--- src/rtl/bru_predict_if.sv ---
// Branch resolution unit bus: fetch-side predict lookup plus EX-side resolve request/response.
// With BRU_PREDICT_STATS_EN defined the bus also carries branch/mispredict statistics.
interface bru_predict_if #(
  parameter int XLEN = 32
);
  logic [XLEN-1:0] fetch_pc;
  logic            fetch_pred_taken;
  logic            res_valid;
  logic            stall;
  logic            flush;
  logic [2:0]      bru_op;
  logic            is_jalr;
  logic [XLEN-1:0] pc;
  logic [XLEN-1:0] rs1_data;
  logic [XLEN-1:0] rs2_data;
  logic [XLEN-1:0] imm;
  logic            pred_taken;
  logic            branch_taken;
  logic            redirect;
  logic [XLEN-1:0] redirect_pc;
  logic [XLEN-1:0] link_pc;
`ifdef BRU_PREDICT_STATS_EN
  logic [31:0]     stat_branches;
  logic [31:0]     stat_mispredicts;
`endif

  modport master (
    output fetch_pc, res_valid, stall, flush, bru_op, is_jalr, pc,
           rs1_data, rs2_data, imm, pred_taken,
`ifdef BRU_PREDICT_STATS_EN
    input  stat_branches, stat_mispredicts,
`endif
    input  fetch_pred_taken, branch_taken, redirect, redirect_pc, link_pc
  );

  modport slave (
    input  fetch_pc, res_valid, stall, flush, bru_op, is_jalr, pc,
           rs1_data, rs2_data, imm, pred_taken,
`ifdef BRU_PREDICT_STATS_EN
    output stat_branches, stat_mispredicts,
`endif
    output fetch_pred_taken, branch_taken, redirect, redirect_pc, link_pc
  );
endinterface

--- src/rtl/bru_predict.sv ---
// EX-stage branch resolution with a bimodal 2-bit BHT and a registered one-cycle redirect.
// Optional statistics counters are enabled by defining BRU_PREDICT_STATS_EN.
module bru_predict #(
  parameter int         XLEN      = 32,
  parameter int         BHT_IDX_W = 6,
  parameter logic [1:0] BHT_INIT  = 2'b01
) (
  input  logic          clk_i,
  input  logic          rst_ni,
  bru_predict_if.slave  bus
);
  localparam int BHT_DEPTH = 2**BHT_IDX_W;

  localparam logic [2:0] BRU_EQ  = 3'd0;
  localparam logic [2:0] BRU_NE  = 3'd1;
  localparam logic [2:0] BRU_LT  = 3'd2;
  localparam logic [2:0] BRU_GE  = 3'd3;
  localparam logic [2:0] BRU_LTU = 3'd4;
  localparam logic [2:0] BRU_GEU = 3'd5;
  localparam logic [2:0] BRU_JMP = 3'd6;

  logic [BHT_DEPTH-1:0][1:0] bht_q;
  logic                      taken_q, taken_d;
  logic                      redirect_q, redirect_d;
  logic [XLEN-1:0]           redirect_pc_q, redirect_pc_d;
  logic [XLEN-1:0]           link_pc_q, link_pc_d;

  logic [BHT_IDX_W-1:0] fetch_idx, res_idx;
  logic                 accept, is_cond, is_jmp, cond_true, taken, mispredict;
  logic                 bht_we;
  logic [1:0]           ctr_cur, ctr_nxt;
  logic [XLEN-1:0]      pc_plus4, target, jalr_sum, next_pc;
  logic                 unused_addr_bits;

  assign fetch_idx = bus.fetch_pc[BHT_IDX_W+1:2];
  assign res_idx   = bus.pc[BHT_IDX_W+1:2];
  assign unused_addr_bits = ^{bus.fetch_pc[XLEN-1:BHT_IDX_W+2], bus.fetch_pc[1:0]};

  // Pre-edge table value; a same-cycle resolve to this index is deliberately not forwarded.
  assign bus.fetch_pred_taken = bht_q[fetch_idx][1];

  // A live redirect means whatever sits in EX is wrong-path.
  assign accept = bus.res_valid & ~bus.stall & ~bus.flush & ~redirect_q;

  always_comb begin
    is_cond   = 1'b0;
    is_jmp    = 1'b0;
    cond_true = 1'b0;
    case (bus.bru_op)
      BRU_EQ:  begin is_cond = 1'b1; cond_true = (bus.rs1_data == bus.rs2_data); end
      BRU_NE:  begin is_cond = 1'b1; cond_true = (bus.rs1_data != bus.rs2_data); end
      BRU_LT:  begin is_cond = 1'b1; cond_true = ($signed(bus.rs1_data) <  $signed(bus.rs2_data)); end
      BRU_GE:  begin is_cond = 1'b1; cond_true = ($signed(bus.rs1_data) >= $signed(bus.rs2_data)); end
      BRU_LTU: begin is_cond = 1'b1; cond_true = (bus.rs1_data <  bus.rs2_data); end
      BRU_GEU: begin is_cond = 1'b1; cond_true = (bus.rs1_data >= bus.rs2_data); end
      BRU_JMP: is_jmp = 1'b1;
      default: ;
    endcase
  end

  assign taken      = is_jmp | (is_cond & cond_true);
  // Jumps are never predicted at fetch, so they always redirect.
  assign mispredict = is_jmp | (is_cond & (taken != bus.pred_taken));

  assign pc_plus4 = bus.pc + XLEN'(4);
  assign jalr_sum = bus.rs1_data + bus.imm;
  assign target   = (is_jmp && bus.is_jalr) ? {jalr_sum[XLEN-1:1], 1'b0} : bus.pc + bus.imm;
  assign next_pc  = taken ? target : pc_plus4;

  always_comb begin
    taken_d       = taken_q;
    redirect_d    = redirect_q;
    redirect_pc_d = redirect_pc_q;
    link_pc_d     = link_pc_q;
    if (accept) begin
      taken_d       = taken;
      redirect_d    = mispredict;
      redirect_pc_d = next_pc;
      link_pc_d     = pc_plus4;
    end else if (!bus.stall) begin
      taken_d    = 1'b0;
      redirect_d = 1'b0;
    end
  end

  always_ff @(posedge clk_i or negedge rst_ni) begin
    if (!rst_ni) begin
      taken_q       <= 1'b0;
      redirect_q    <= 1'b0;
      redirect_pc_q <= '0;
      link_pc_q     <= '0;
    end else begin
      taken_q       <= taken_d;
      redirect_q    <= redirect_d;
      redirect_pc_q <= redirect_pc_d;
      link_pc_q     <= link_pc_d;
    end
  end

  assign ctr_cur = bht_q[res_idx];
  assign bht_we  = accept & is_cond;

  always_comb begin
    ctr_nxt = ctr_cur;
    if (cond_true) begin
      if (ctr_cur != 2'b11) ctr_nxt = ctr_cur + 2'b01;
    end else begin
      if (ctr_cur != 2'b00) ctr_nxt = ctr_cur - 2'b01;
    end
  end

  always_ff @(posedge clk_i or negedge rst_ni) begin
    if (!rst_ni) begin
      for (int i = 0; i < BHT_DEPTH; i++) bht_q[i] <= BHT_INIT;
    end else if (bht_we) begin
      bht_q[res_idx] <= ctr_nxt;
    end
  end

  assign bus.branch_taken = taken_q;
  assign bus.redirect     = redirect_q;
  assign bus.redirect_pc  = redirect_pc_q;
  assign bus.link_pc      = link_pc_q;

`ifdef BRU_PREDICT_STATS_EN
  logic [31:0] stat_br_q, stat_br_d, stat_mp_q, stat_mp_d;

  always_comb begin
    stat_br_d = stat_br_q;
    stat_mp_d = stat_mp_q;
    if (bht_we) begin
      stat_br_d = stat_br_q + 32'd1;
      if (mispredict) stat_mp_d = stat_mp_q + 32'd1;
    end
  end

  always_ff @(posedge clk_i or negedge rst_ni) begin
    if (!rst_ni) begin
      stat_br_q <= '0;
      stat_mp_q <= '0;
    end else begin
      stat_br_q <= stat_br_d;
      stat_mp_q <= stat_mp_d;
    end
  end

  assign bus.stat_branches    = stat_br_q;
  assign bus.stat_mispredicts = stat_mp_q;
`endif
endmodule

--- src/flat_wrapper.sv ---
// flat-port wrapper written by rule: the top's interface ports become plain ports
module bru_predict_flat 
#(
  parameter int         XLEN      = 32,
  parameter int         BHT_IDX_W = 6,
  parameter logic [1:0] BHT_INIT  = 2'b01
)
  (clk_i, rst_ni, bus_fetch_pc, bus_res_valid, bus_stall, bus_flush, bus_bru_op, bus_is_jalr, bus_pc, bus_rs1_data, bus_rs2_data, bus_imm, bus_pred_taken, bus_fetch_pred_taken, bus_branch_taken, bus_redirect, bus_redirect_pc, bus_link_pc);
  bru_predict_if #(.XLEN(XLEN)) bus_i ();
  input  logic clk_i;
  input  logic rst_ni;
  input wire logic [$bits(bus_i.fetch_pc)-1:0] bus_fetch_pc;
  input wire logic [$bits(bus_i.res_valid)-1:0] bus_res_valid;
  input wire logic [$bits(bus_i.stall)-1:0] bus_stall;
  input wire logic [$bits(bus_i.flush)-1:0] bus_flush;
  input wire logic [$bits(bus_i.bru_op)-1:0] bus_bru_op;
  input wire logic [$bits(bus_i.is_jalr)-1:0] bus_is_jalr;
  input wire logic [$bits(bus_i.pc)-1:0] bus_pc;
  input wire logic [$bits(bus_i.rs1_data)-1:0] bus_rs1_data;
  input wire logic [$bits(bus_i.rs2_data)-1:0] bus_rs2_data;
  input wire logic [$bits(bus_i.imm)-1:0] bus_imm;
  input wire logic [$bits(bus_i.pred_taken)-1:0] bus_pred_taken;
  output wire logic [$bits(bus_i.fetch_pred_taken)-1:0] bus_fetch_pred_taken;
  output wire logic [$bits(bus_i.branch_taken)-1:0] bus_branch_taken;
  output wire logic [$bits(bus_i.redirect)-1:0] bus_redirect;
  output wire logic [$bits(bus_i.redirect_pc)-1:0] bus_redirect_pc;
  output wire logic [$bits(bus_i.link_pc)-1:0] bus_link_pc;
  assign bus_i.fetch_pc = bus_fetch_pc;
  assign bus_i.res_valid = bus_res_valid;
  assign bus_i.stall = bus_stall;
  assign bus_i.flush = bus_flush;
  assign bus_i.bru_op = bus_bru_op;
  assign bus_i.is_jalr = bus_is_jalr;
  assign bus_i.pc = bus_pc;
  assign bus_i.rs1_data = bus_rs1_data;
  assign bus_i.rs2_data = bus_rs2_data;
  assign bus_i.imm = bus_imm;
  assign bus_i.pred_taken = bus_pred_taken;
  assign bus_fetch_pred_taken = bus_i.fetch_pred_taken;
  assign bus_branch_taken = bus_i.branch_taken;
  assign bus_redirect = bus_i.redirect;
  assign bus_redirect_pc = bus_i.redirect_pc;
  assign bus_link_pc = bus_i.link_pc;
  bru_predict #(.XLEN(XLEN), .BHT_IDX_W(BHT_IDX_W), .BHT_INIT(BHT_INIT)) u_core (.clk_i(clk_i), .rst_ni(rst_ni), .bus(bus_i));
endmodule
--- config.mk ---
export PLATFORM = ihp-sg13g2
export DESIGN_NAME = bru_predict_flat
export DESIGN_NICKNAME = d
export VERILOG_FILES = /design/src/rtl/bru_predict_if.sv /design/src/rtl/bru_predict.sv /design/src/flat_wrapper.sv
export SDC_FILE = /design/constraint.sdc
export NUM_CORES = 1
export LEC_CHECK = 0
export BUFFER_PORTS_ARGS = -buffer_cell sg13g2_buf_4
export CORE_AREA = 18 18 268 271
export CTS_CLUSTER_SIZE = 5
export DETAILED_ROUTE_END_ITERATION = 8
export DIE_AREA = 0 0 286 289
export PLACE_DENSITY = 0.62
export SLEW_MARGIN = 5
export SYNTH_ARGS = -nofsm -noshare
export SYNTH_HDL_FRONTEND = slang
export SYNTH_SLANG_ARGS = --single-unit
--- constraint.sdc ---
create_clock -name clk_i -period 3.08 [get_ports clk_i]
set_input_delay 0.462 -clock clk_i [delete_from_list [all_inputs] [get_ports clk_i]]
set_output_delay 0.462 -clock clk_i [all_outputs]
set_load 0.02 [all_outputs]
==> Word level (Yosys, flattened, before mapping) <==
Index checks and enable logic that the tools add are counted.
{ "classes": {"n_bitwise": 11, "n_reduce_logical": 5, "n_addsub": 5, "order_cmp": 7, "muxes": 18, "eq_ne": 11} }
{ "op_table": {"columns": ["operator", "count"], "rows": [
  ["bitwise mux 128 bit", 1],
  ["adder 32 bit", 2],
  ["greater-or-equal comparator 32 bit", 2],
  ["< comparator 32 bit", 2],
  ["2-to-1 mux 32 bit", 2],
  ["adder 32 x 3 -> 32 bit (second input constant)", 1],
  ["equality test 32 bit", 1],
  ["!= test 32 bit", 1],
  ["binary-select mux 2 bit (select 6 bit)", 2],
  ["< comparator 6 x 7 -> 1 bit (second input constant)", 2],
  ["demux 2 bit (select 6 bit)", 1],
  ["2-to-1 mux 2 bit", 6],
  ["equality test 3 bit (second input constant)", 3],
  ["bitwise AND 1 bit", 6],
  ["equality test 3 x 2 -> 1 bit (second input constant)", 2],
  ["greater-or-equal comparator 6 x 1 -> 1 bit (second input constant)", 1],
  ["one-hot mux 1 bit (6 select lines)", 1],
  ["OR reduction 6 bit", 1],
  ["2-to-1 mux 1 bit", 5],
  ["equality test 3 x 1 -> 1 bit (second input constant)", 1],
  ["zero test 3 bit", 1],
  ["NOT 1 bit", 3],
  ["adder 2 x 1 -> 2 bit (second input constant)", 1],
  ["logical AND 1 bit", 2],
  ["6 further kinds", 7]
]} }
{ "totals": {"wordCells": 125, "output_inout_bits": 67, "inputBits": 170, "reg_bits": 194} }

==> Logic depth before layout (Yosys ltp) <==
Gate-level depths: netlist of the first run.
{ "logic_depth": {"ltp_word": 9, "depth_mapped": 21, "mapped_depth_nobuf": 13} }

==> Least setup slack after synthesis of the first run <==
No wires, ideal clock.
{ "synth_timing": {"kind": "input to register", "startpoint": "input bus_pc[4]", "endpoint": "register u_core.redirect_pc_q[31], in the netlist u_core.bus.redirect_pc[31]", "setup_slack_ns": 0.339, "setup_time_ns": 0.125, "n_path_buf": 8, "stages": 21, "t_arrival_ns": 2.616, "required_ns": 2.955, "path_cell_list": "buf_8 -> and3_2 -> buf_8 -> and4_1 -> buf_8 -> and4_1 -> buf_8 -> and3_2 -> buf_8 -> and4_1 -> buf_2 -> and3_2 -> and2_2 -> buf_8 -> and3_2 -> buf_8 -> nand3_1 -> xor2_1 -> a21oi_2 -> a22oi_1 -> a21oi_2"} }
{ "synth_via": {"elab_chain_len": 3, "elab_cells_between_ends": 4, "classes_between": "2 x add/sub; 2 x mux"} }
{ "synth_lines": {"columns": ["element", "line", "rtl"], "rows": [
  ["start: declaration", "flat_wrapper.sv:18", "input wire logic [$bits(bus_i.pc)-1:0] bus_pc;"],
  ["adder 32 bit", "bru_predict.sv:67", "assign target = (is_jmp && bus.is_jalr) ? {jalr_sum[XLEN-1:1], 1'b0} : bus.pc + bus.imm;"],
  ["2-to-1 mux 32 bit", "bru_predict.sv:67", null],
  ["2-to-1 mux 32 bit (*)", "bru_predict.sv:68", "assign next_pc = taken ? target : pc_plus4;"],
  ["end signal: assignment", "bru_predict.sv:95", "redirect_pc_q <= redirect_pc_d;"],
  ["end: declaration", "bru_predict.sv:25", "logic [XLEN-1:0] redirect_pc_q, redirect_pc_d;"]
]} }
Every way passes the cells marked *; elsewhere a longest branch is shown, timed or not.
A chain may end at the register's enable or synchronous reset.

==> Final worst setup path of the first run <==
{ "layout_timing": {"startpoint": "input bus_rs1_data[30]", "endpoint": "register u_core.bht_q[60] (netlist bit)"} }
{ "layout_via": {"elab_chain_len": 4, "elab_cells_between_ends": 9, "classes_between": "4 x order compare; 2 x eq/ne; 3 x mux"} }
{ "layout_lines": {"columns": ["element", "line", "rtl"], "rows": [
  ["start: declaration", "flat_wrapper.sv:19", "input wire logic [$bits(bus_i.rs1_data)-1:0] bus_rs1_data;"],
  ["greater-or-equal comparator 32 bit (tied with other cells)", "bru_predict.sv:55", "BRU_GEU: begin is_cond = 1'b1; cond_true = (bus.rs1_data >= bus.rs2_data); end"],
  ["one-hot mux 1 bit (6 select lines) (*)", "bru_predict.sv:49", "case (bus.bru_op)"],
  ["2-to-1 mux 2 bit (*)", "bru_predict.sv:105", "if (cond_true) begin"],
  ["bitwise mux 128 bit (*)", "bru_predict.sv:116", "bht_q[res_idx] <= ctr_nxt;"],
  ["end signal: indexed assignment", "bru_predict.sv:116", null],
  ["end: declaration", "bru_predict.sv:22", "logic [BHT_DEPTH-1:0][1:0] bht_q;"]
]} }
Marks and branches as above.

==> reports/metrics.yaml, run 1 <==
flow_run:
  max_cap_violations: 0
yosys:
  post_synth_mux_area_share_pct: 12.7
  most_numerous_cell_in_the_yosys_netlist: "nand2_1"
  synth_area_sq_um: 27800
  yosysUniqueCellTypes: 40
  synth-warning-count: 1
  synth_flop_type: "dfrbpq_1"
  yosysSeqAreaShare_pct: 34.2
  xor_xnor_portion_of_the_synthesized_cell_area_pct: 7.25
  post-synth-top-area-cell: "dfrbpq_1"
  synth.cells.most_frequent: "265 x nand2_1, 219 x o21ai_1, 194 x dfrbpq_1, 110 x buf_1, 105 x nor2_1"
  synth.ff_latch_count: 194
  synthesis.nets: 1978
  syn-mean-instance-area_sq_um: 15.4
  dominant_combinational_cell_family_by_area_after_synthesis: "simple AND/OR/NAND/NOR gates"
  synth_compound_gate_area_share_pct: 13.4
  synth.top_cells.by_area: "dfrbpq_1 34%, o21ai_1 7.1%, mux4_1 7.1%, nand2_1 6.9%, mux2_1 5.6%"
  yosys.area.top_type_share_pct: 34.2
  post_synth_inst_count: 1808
  post_synth_and_or_nand_nor_area_fraction_pct: 21.4
sta:
  worst-slew-pin-transition_ps: 504
  report.final.setup_viol: 0
  drv_fanout: 1
  fmaxAchievable_mhz: 384
  rsz_0062_raised_after_global_routing: "false"
  worst_slew_margin_rel_pct: 79.9
  hold-worst-slack_ps: 282
  setup_tns_final_ps: 0
  final_hold_viol_count: 0
  fin_skew_ps: 23.1
  period_minus_slack_ps: 2600
  slew_violations: 0
  post_route_clock_period_utilization_pct: 84.4
die:
  core_region_area_sq_um: 62300
  number_of_well_taps: 0
  die_width_microns: 286
  i_o_pin_count: 237
  die_area_sq_um: 82700
  height_of_the_die_microns: 289
  floorplan.initialDensity_pct: 44.7
  row_count: 66
critical_path:
  worst_setup_path_start_kind: "input pin"
  worst_ep_arrival_time_ps: 2830
  worst_path_most_repeated_cell: "o21ai_1"
  critPathTopFamily: "simple AND/OR/NAND/NOR gates"
  crit_buf_inv: 4
  worst_setup_path_end_kind: "flip-flop"
  critical-path-max-stage-delay_ps: 290
  worstPathMaxFanout: 7
  crit_type: "input pin to flip-flop"
  worst-endpoint-required_ps: 3300
  cpMaxStageDelayCell: "or4_1"
  crit_path_cell_trace: "buf_4, xnor2_1, and4_1, nand4_1, or4_1, or2_1, a21oi_2, nor4_2, or3_1, a221oi_1, o21ai_1, buf_1, o21ai_1, nand2_2, buf_4, buf_1, o21ai_1"
layout:
  area_growth_syn_to_layout_pct: 11.5
  final_nets: 2181
  antenna_cells_inserted: 0
  final_layout_size_suffix_gt1_share_pct: 15.9
drt:
  drt_drc_violations_left: 0
  drtPass1Iterations: 4
  route.antenna.remaining_nets: 0
  detail_route.wl_per_cell_microns: 32.3
  drt_iter0_drc: 687
  via_per_inst: 6.57
  dr_vias: 13200
  routed_wl_mm: 64.9
clock_network:
  cts_buffers: 49
  holdBufCountCts: 0
  cts_buffer_depth: 3
  cts_setup_buffers: 0
  cts_root_buf: "buf_8"
  ctsHtreeMaxLevel: 5
  clkTransAtPathRegs_ps: 30
  cts_tree: "built"
  count_of_cells_resized_by_post_cts_repair: 0
  cts.sink_count: 194
  clock_latency_ps: 390
run_status:
  violations: "fanout limit"
  outcome: "finished with violations"
placed_design:
  placement.io_buffers: 210
  detailedPlacementHpwl_mm: 54.3
  gp_congestion: 0.494
worst_hold_path:
  holdCritPathClass: "flip-flop to flip-flop"
grt:
  antenna_violations_before_repair: 0
  first_global_vias: 13400
  grt_max_degree: 17
  grt_usage_pct: 10.1
  grt_overflow: 0
  grt_first_pass_wirelength_mm: 97.0
power_and_ir_drop:
  worst_ir_drop_vdd_v: 0.00466
  power_density_nw_per_um2: 254
  totalPowerFinal_mw: 7.89
  p_leak_nw: 2150
==> metrics by stage <==
step / worst slack, ps / cell area (sq um) / std cells / util [%]
floorplan: 339 / 27800 / 1808 / -
global route: 235 / 31000 / 2011 / 49.8
CTS: 474 / 31000 / 2011 / 49.8
detailed placement: 105 / 29500 / 1960 / 47.4
finish: 479 / 31000 / 2011 / 49.8
global placement: 142 / 29500 / 1960 / 47.4
==> path summary, 6_finish.rpt <==
path,start,to,slack (ps),cells past startpoint
worst max-delay path,bus_rs1_data[30],u_core.bht_q[60]$_DFFE_PN1P_,480,17
worst min-delay path,u_core.bht_q[14]$_DFFE_PN1P_,u_core.bht_q[14]$_DFFE_PN1P_,280,2
worst max register to register,u_core.bus.redirect$_DFFE_PN0P_,u_core.bht_q[45]$_DFFE_PN0P_,1210,8
worst min register to register,u_core.bht_q[14]$_DFFE_PN1P_,u_core.bht_q[14]$_DFFE_PN1P_,280,2
max in group asynchronous,rst_ni,u_core.bht_q[22]$_DFFE_PN1P_,1860,4
min in group asynchronous,rst_ni,u_core.bht_q[35]$_DFFE_PN0P_,320,1
==> power by group <==
part / switching [mW] / internal [mW]
Combinational: 0.851 / 0.777
Sequential: 0.142 / 3.80
Clock: 0.777 / 1.54
Total: 1.77 / 6.12
==> cell families (layout without fill, tap and decap cells) <==
kind of cell    count (synthesis)  after routing
buf+inv                       286            489
xor+xnor                      139            139
compound gates                370            370
flops                         194            194
simple gates                  681            681
mux                           138            138
==> sequential cells by signal (all words and copies together), names as in the netlist <==
register / cells
u_core.bus.link_pc: 32
u_core.bus.branch_taken: 1
u_core.bus.redirect: 1
u_core.bht_q: 128
u_core.bus.redirect_pc: 32
==> routing by layer <==
metal | vias up | share of wire [%] | wire length (microns) | GRT usage (%)
Metal4 | 0 | 2.2 | 1450 | 0.0205
Metal5 | - | 0 | 0 | 0
Metal2 | 6175 | 53 | 34600 | 24.7
Metal3 | 247 | 44 | 28800 | 16.3
Metal1 | 6800 | - | - | -
==> placed cells by master (no fill, tap or decap), types with 6 or more instances in the layout <==
| master | instances |
|---|---|
| nand2b_1 | 38 |
| buf_8 | 37 |
| a221oi_1 | 31 |
| buf_1 | 129 |
| mux4_1 | 52 |
| nand4_1 | 15 |
| and2_1 | 37 |
| buf_16 | 16 |
| buf_2 | 12 |
| a21oi_1 | 53 |
| nor4_1 | 19 |
| nand2_1 | 265 |
| dfrbpq_1 | 194 |
| nor2_1 | 105 |
| xnor2_1 | 102 |
| nand3b_1 | 16 |
| xor2_1 | 37 |
| a22oi_1 | 31 |
| inv_1 | 72 |
| and3_1 | 14 |
| nor2b_1 | 25 |
| o21ai_1 | 219 |
| a21o_1 | 28 |
| or4_1 | 12 |
| or3_1 | 7 |
| or2_1 | 25 |
| mux2_1 | 86 |
| and4_1 | 9 |
| nand3_1 | 32 |
| a21oi_2 | 7 |
| nor3_1 | 39 |
| buf_4 | 223 |
| nor4_2 | 6 |
==> worst register-to-register path, stage delays in order (launching register included) <==
cell and delay, ps:
dfrbpq_1 220, nor4_1 130, buf_1 170, and2_1 220, nand2_1 140, nor2_1 390
buf_1 200, nand2_1 120, mux2_1 180
==> area by class of cell <==
cell class	count	area [sq um]
Clock buffer	49	1500
Clock inverter	2	10.9
Fill cell	3569	31200
Inverter	70	381
Multi-Input combinational cell	1328	15200
Sequential cell	194	9500
Timing Repair Buffer	368	4380
Power figures use the tool's default switching activity.
==> inputs of run 2 (changes only) <==
- clock period: 3.08 -> 2.4 ns (I/O delays scaled with it)
==> reports/metrics.yaml, run 2 (synthesized netlist as in run 1, its figures left out) <==
drt:
  drtPass1Iterations: 5  # was 4
  route.antenna.remaining_nets: 0  # unchanged
  dr.max_layer_used: "Metal4"  # unchanged
  drt_drc_violations_left: 0  # unchanged
  dr_vias: 14200  # was 13200
  routed_wl_mm: 68.3  # was 64.9 mm
  via_per_inst: 6.35  # was 6.57
  drt_iter0_drc: 779  # was 687
  wl_metal2_mm: 35.8  # was 34.6 mm
  detail_route.wl_per_cell_microns: 30.5  # was 32.3 microns
  metal3_length_mm: 29.8  # was 28.8 mm
  wl_metal4_mm: 2.69  # was 1.45 mm
sta:
  final_hold_viol_count: 0  # unchanged
  hold-worst-slack_ps: 178  # was 282 ps
  drv_fanout: 1  # unchanged
  period_minus_slack_ps: 2330
  rsz_0062_raised_after_global_routing: "true"  # was false
  post_route_clock_period_utilization_pct: 97.2
  worst_slew_margin_rel_pct: 84.2  # was 79.9%
  report.final.setup_viol: 0  # unchanged
  worst-slew-pin-transition_ps: 397  # was 504 ps
  fin_skew_ps: 21.2  # was 23.1 ps
  slew_violations: 0  # unchanged
  fmaxAchievable_mhz: 429
  setup_tns_final_ps: 0  # unchanged
  post-route-worst-setup-slack_ps: 66.4  # was 479 ps
layout:
  seqCellArea_sq_um: 9500  # unchanged
  fin_util_pct: 53.5  # was 49.8%
  final_layout_size_suffix_gt1_share_pct: 16.6  # was 15.9%
  area_growth_syn_to_layout_pct: 19.8  # was 11.5%
  filler_cell_count: 3492  # was 3569
  multiInputGateArea_sq_um: 15300  # was 15200 sq um
  most_frequent_standard_cell_in_the_layout_excluding_fill_and_tap_cells: "buf_1"  # was nand2_1
  final_nets: 2409  # was 2181
  largest_register_ffs: 128  # unchanged
  antenna_cells_inserted: 0  # unchanged
  final-instance-count-excl-fill: 2239  # was 2011
  top_register: "u_core.bht_q"  # unchanged
  layout.cells.most_common_list: "308 x buf_1, 265 x nand2_1, 219 x o21ai_1, 217 x buf_4, 194 x dfrbpq_1"  # was 265 x nand2_1, 223 x buf_4, 219 x o21ai_1, 194 x dfrbpq_1, 129 x buf_1
grt:
  grt_max_degree: 17  # unchanged
  first_global_vias: 14100  # was 13400
  antenna_violations_before_repair: 0  # unchanged
  grt_first_pass_wirelength_mm: 102  # was 97.0 mm
  grt_usage_pct: 10.6  # was 10.1%
  grt_overflow: 0  # unchanged
die:
  core_region_area_sq_um: 62300  # unchanged
  die_width_microns: 286  # unchanged
  number_of_well_taps: 0  # unchanged
  row_count: 66  # unchanged
  height_of_the_die_microns: 289  # unchanged
  i_o_pin_count: 237  # unchanged
  die_area_sq_um: 82700  # unchanged
  floorplan.initialDensity_pct: 44.7  # unchanged
flow_run:
  max_cap_violations: 0  # unchanged
run_status:
  violations: "fanout limit"  # unchanged
  outcome: "finished with violations"  # unchanged
clock_network:
  ctsHtreeMaxLevel: 5  # unchanged
  cts_buffer_depth: 3  # unchanged
  cts.sink_count: 194  # unchanged
  clkTransAtPathRegs_ps: 30  # about the same
  holdBufCountCts: 0  # unchanged
  cts_root_buf: "buf_8"  # unchanged
  cts_buffers: 49  # unchanged
  cts_tree: "built"  # unchanged
  clock_latency_ps: 380  # was 390 ps
power_and_ir_drop:
  worst_ir_drop_vdd_v: 0.0108  # was 0.00466 V
  p_leak_nw: 2040  # was 2150 nW
  power_density_nw_per_um2: 311  # was 254 nW/um^2
critical_path:
  crit_buf_inv: 6  # was 4
  crit_path_cell_trace: "buf_16, nor2b_2, nor4_2, nand4_1, or4_1, or2_1, buf_1, or2_1, and3_1, a221oi_1, o21ai_1, buf_8, o21ai_1, nand2_2, buf_8, buf_8, buf_1, o21ai_1"  # was buf_4, xnor2_1, and4_1, nand4_1, or4_1, or2_1, a21oi_2, nor4_2, or3_1, a221oi_1, o21ai_1, buf_1, o21ai_1, nand2_2, buf_4, buf_1, o21ai_1
  cpMaxStageDelayCell: "or4_1"  # unchanged
  worst_setup_path_end_kind: "flip-flop"  # unchanged
  worst-endpoint-required_ps: 2650  # was 3300 ps
  worstPathMaxFanout: 7  # unchanged
  critPathTopFamily: "simple AND/OR/NAND/NOR gates"  # unchanged
  critical-path-max-stage-delay_ps: 280  # was 290 ps
  worst_ep_arrival_time_ps: 2590  # was 2830 ps
  crit_type: "input pin to flip-flop"  # unchanged
  worst_setup_path_start_kind: "input pin"  # unchanged
placed_design:
  dp.cells: 2173  # was 1960
  placement.io_buffers: 210  # unchanged
  dp_worst_setup_slack_ps: -286  # was 105 ps
  gp_congestion: 0.504  # was 0.494
  detailedPlacementHpwl_mm: 57.4  # was 54.3 mm
worst_hold_path:
  holdCritPathClass: "input pin to flip-flop"  # was flip-flop to flip-flop
-- run 2: changes by cell type in the layout (fill, tap and decap cells not counted), sizes merged --
| cell | before | now |
|---|---|---|
| buf | 417 | 645 |
-- run 2: metal layers --
metal   vias up  GRT usage, %
Metal1     7263             -
Metal2     6597          26.0
Metal3      363          16.9
Metal4        0         0.287
Metal5        -             0
-- run 2: power by group --
part           total [mW]  switching (mW)  internal [mW]
logic                2.34            1.15           1.19
registers            5.04           0.168           4.87
clock network        2.98           0.999           1.98
-- run 2: final timing paths --
kind | start | end | slack, ps | cells after the start
setup / recovery | bus_rs2_data[24] | u_core.bht_q[62]$_DFFE_PN1P_ | 70 | 18
hold reg to reg | u_core.bht_q[88]$_DFFE_PN1P_ | u_core.bht_q[88]$_DFFE_PN1P_ | 280 | 2
min in group asynchronous | rst_ni | u_core.bht_q[84]$_DFFE_PN1P_ | 210 | 1
hold / removal | bus_stall | u_core.bus.branch_taken$_DFFE_PN0P_ | 180 | 3
setup reg to reg | u_core.bht_q[24]$_DFFE_PN1P_ | u_core.bht_q[5]$_DFFE_PN0P_ | 640 | 13
max in group asynchronous | rst_ni | u_core.bus.redirect_pc[24]$_DFFE_PN0P_ | 1440 | 5
-- run 2: worst min-delay path, cell delays in order --
cell and delay (ps):
buf_4 70, nand2_1 30, nand2_1 40
-- run 2: stage by stage --
step                      power [mW]  instance area [sq um]
after global routing            10.7                  33300
after detailed placement        7.33                  31400
after CTS                       10.3                  32900
after floorplan                 6.41                  27800
after global placement          7.29                  31400
final                           10.4                  33300
-- run 2: cell type report --
cell class / instances / area share (%)
multi-input cells: 1328 / 45.8
inverters: 70 / 1.14
clock inverters: 2 / 0.0327
flip-flops and latches: 194 / 28.5
repair buffers: 596 / 20.0
clock buffers: 49 / 4.51
-- run 2: timing repair --
| item | CTS | global route |
|---|---|---|
| endpoints found under the setup margin | 0 | 92 |
| gates resized for setup | 0 | 30 |
| setup buffers | 0 | 15 |
==> inputs of run 3 (changes only) <==
- ABC_AREA: not set -> 1
- CORE_AREA: 18 18 268 271 -> 18 18 257 260
- DIE_AREA: 0 0 286 289 -> 0 0 275 278
==> reports/metrics.yaml, run 3 <==
run_status:
  outcome: "finished with violations"  # unchanged
  violations: "fanout limit, setup timing"  # was fanout limit
yosys:
  synth.ff_latch_count: 194  # unchanged
  syn-mean-instance-area_sq_um: 11.9  # was 15.4 sq um
  synth-warning-count: 1  # unchanged
  synthesis.nets: 2303  # was 1978
  yosysSeqAreaShare_pct: 37.5  # was 34.2%
  post_synth_inst_count: 2133  # was 1808
  yosys.area.top_type_share_pct: 37.5  # was 34.2%
  synth.top_cells.by_area: "dfrbpq_1 37%, nand2_1 12%, nor2_1 7.6%, o21ai_1 7.4%, a21oi_1 6.8%"  # was dfrbpq_1 34%, o21ai_1 7.1%, mux4_1 7.1%, nand2_1 6.9%, mux2_1 5.6%
  synth_flop_type: "dfrbpq_1"  # unchanged
  yosysUniqueCellTypes: 32  # was 40
  synth_area_sq_um: 25400  # was 27800 sq um
  most_numerous_cell_in_the_yosys_netlist: "nand2_1"  # unchanged
  synth.cells.most_frequent: "413 x nand2_1, 307 x inv_1, 266 x nor2_1, 207 x o21ai_1, 194 x dfrbpq_1"  # was 265 x nand2_1, 219 x o21ai_1, 194 x dfrbpq_1, 110 x buf_1, 105 x nor2_1
  post-synth-top-area-cell: "dfrbpq_1"  # unchanged
sta:
  period_minus_slack_ps: 3210  # was 2330 ps
  rsz_0062_raised_after_global_routing: "true"  # unchanged
  report.final.setup_viol: 167  # was 0
  worst-slew-pin-transition_ps: 368  # was 397 ps
  worst_slew_margin_rel_pct: 85.3  # was 84.2%
  post_route_clock_period_utilization_pct: 134  # was 97.2%
  final_hold_viol_count: 0  # unchanged
  hold-worst-slack_ps: 173  # was 178 ps
  fin_skew_ps: 15.2  # was 21.2 ps
  slew_violations: 0  # unchanged
  fmaxAchievable_mhz: 312  # was 429 MHz
  drv_fanout: 1  # unchanged
  post-route-worst-setup-slack_ps: -807  # was 66.4 ps
die:
  die_width_microns: 275  # was 286 microns
  number_of_well_taps: 0  # unchanged
  floorplan.initialDensity_pct: 44.6  # was 44.7%
  row_count: 63  # was 66
  core_region_area_sq_um: 56800  # was 62300 sq um
  die_area_sq_um: 76500  # was 82700 sq um
  i_o_pin_count: 237  # unchanged
  height_of_the_die_microns: 278  # was 289 microns
placed_design:
  placement.io_buffers: 210  # unchanged
  gp_congestion: 0.560  # was 0.504
  detailedPlacementHpwl_mm: 59.0  # was 57.4 mm
layout:
  fin_util_pct: 65.1  # was 53.5%
  antenna_cells_inserted: 0  # unchanged
  top_register: "u_core.bht_q"  # unchanged
  largest_register_ffs: 128  # unchanged
  multiInputGateArea_sq_um: 13700  # was 15300 sq um
  final_nets: 3205  # was 2409
  filler_cell_count: 2994  # was 3492
  final_layout_size_suffix_gt1_share_pct: 18.3  # was 16.6%
  area_growth_syn_to_layout_pct: 45.8  # was 19.8%
  seqCellArea_sq_um: 9500  # unchanged
  most_frequent_standard_cell_in_the_layout_excluding_fill_and_tap_cells: "buf_1"  # unchanged
  layout.cells.most_common_list: "624 x buf_1, 385 x nand2_1, 295 x inv_1, 249 x nor2_1, 210 x buf_4"  # was 308 x buf_1, 265 x nand2_1, 219 x o21ai_1, 217 x buf_4, 194 x dfrbpq_1
clock_network:
  clock_latency_ps: 380  # about the same
  cts.sink_count: 194  # unchanged
  ctsHtreeMaxLevel: 5  # unchanged
  cts_buffer_depth: 3  # unchanged
  cts_tree: "built"  # unchanged
  cts_root_buf: "buf_8"  # unchanged
  clkTransAtPathRegs_ps: 30  # about the same
  cts_buffers: 49  # unchanged
critical_path:
  worst_ep_arrival_time_ps: 3460  # was 2590 ps
  crit_type: "input pin to flip-flop"  # unchanged
  worst_setup_path_start_kind: "input pin"  # unchanged
  worst_setup_path_end_kind: "flip-flop"  # unchanged
  worst-endpoint-required_ps: 2650  # about the same
  timing.rr.start: "u_core.bus.redirect$_DFFE_PN0P_"  # was u_core.bht_q[24]$_DFFE_PN1P_
  cpMaxStageDelayCell: "nor3_2"  # was or4_1
  worstPathMaxFanout: 3  # was 7
  crit_path_start: "bus_pc[7]"  # was bus_rs2_data[24]
  critical-path-max-stage-delay_ps: 110  # was 280 ps
  worst_path_most_repeated_cell: "nor2_2"
drt:
  drtPass1Iterations: 5  # unchanged
  drt_drc_violations_left: 0  # unchanged
  route.antenna.remaining_nets: 0  # unchanged
  drt_iter0_drc: 1207  # was 779
  via_per_inst: 5.86  # was 6.35
  routed_wl_mm: 79.0  # was 68.3 mm
  dr_vias: 17800  # was 14200
  detail_route.wl_per_cell_microns: 26.0  # was 30.5 microns
grt:
  grt_first_pass_wirelength_mm: 116  # was 102 mm
  first_global_vias: 17000  # was 14100
  grt_overflow: 0  # unchanged
  antenna_violations_before_repair: 0  # unchanged
  grt_usage_pct: 13.0  # was 10.6%
  grt_max_degree: 17  # unchanged
power_and_ir_drop:
  worst_ir_drop_vdd_v: 0.0208  # was 0.0108 V
  p_leak_nw: 1510  # was 2040 nW
  power_density_nw_per_um2: 287  # was 311 nW/um^2
  totalPowerFinal_mw: 10.6  # was 10.4 mW
flow_run:
  max_cap_violations: 0  # unchanged
worst_hold_path:
  min_from: "bus_stall"  # unchanged
  holdCritPathClass: "input pin to flip-flop"  # unchanged
-- run 3: changes by cell type after synthesis, sizes merged, moves of 65 or more --
cell / delta
a21oi: +131
buf: -125
inv: +263
mux2: -80
nand2: +150
nand3: +65
nor2: +185
xnor2: -85
-- run 3: worst paths after layout --
check,slack [ps],cells past startpoint,endpoint
max,-810,55,u_core.bus.link_pc[31]$_DFFE_PN0P_
min,170,3,u_core.bus.redirect$_DFFE_PN0P_
max reg2reg,560,12,u_core.bht_q[90]$_DFFE_PN1P_
min reg2reg,290,2,u_core.bht_q[66]$_DFFE_PN1P_
max in group asynchronous,1390,4,u_core.bus.link_pc[10]$_DFFE_PN0P_
min in group asynchronous,310,2,u_core.bht_q[14]$_DFFE_PN1P_
-- run 3: logic make-up (layout without fill, tap and decap cells) --
| logic type | count (synthesis) | count (layout) | share of synthesized area [%] |
|---|---|---|---|
| flops | 194 | 194 | 37.5 |
| mux | 6 | 6 | 0.429 |
| simple gates | 974 | 974 | 30.7 |
| xor+xnor | 26 | 26 | 1.49 |
| buf+inv | 424 | 1326 | 10.5 |
| compound gates | 509 | 509 | 19.4 |
-- run 3: timing repair --
item,in CTS,in global routing
pin swaps,25,67
setup buffers,281,136
setup endpoints to repair,165,182
hold buffers,0,0
resized for setup,28,238
-- run 3: metal layers --
metal	track usage (%)	routed length, microns	part of all wire (%)
Metal5	0	21	0.027
Metal3	20.4	34200	43
Metal4	1.40	6370	8.1
Metal2	31.7	38500	49
-- run 3: where the power goes --
group	switching (mW)	total (mW)	internal, mW
logic	1.28	2.58	1.30
registers	0.158	4.99	4.83
clock network	1.07	3.06	1.98
-- run 3: metrics by stage --
step | setup TNS [ps] | area (sq um) | cells | setup WS, ps
after global routing | -40930 | 37000 | 3035 | -997
after CTS | -11080 | 35100 | 3025 | -465
after floorplan | -11270 | 25400 | 2133 | -923
after detailed placement | -89150 | 31800 | 2749 | -922
after global placement | -86190 | 31800 | 2749 | -864
final | -23790 | 37000 | 3035 | -807
-- run 3: worst max-delay path, delay by kind of cell --
| family | cells | cell delay [ps] |
|---|---|---|
| buf+inv | 27 | 1190 |
| simple gates | 25 | 1730 |
| compound gates | 3 | 180 |
-- run 3: final cells by class --
cell class	instances	share of cell area (%)
multi-input combinational	1515	37.2
timing repair buffer	942	27.7
sequential	194	25.7
inverter	333	5.33
clock buffer	49	4.07
clock inverter	2	0.0294
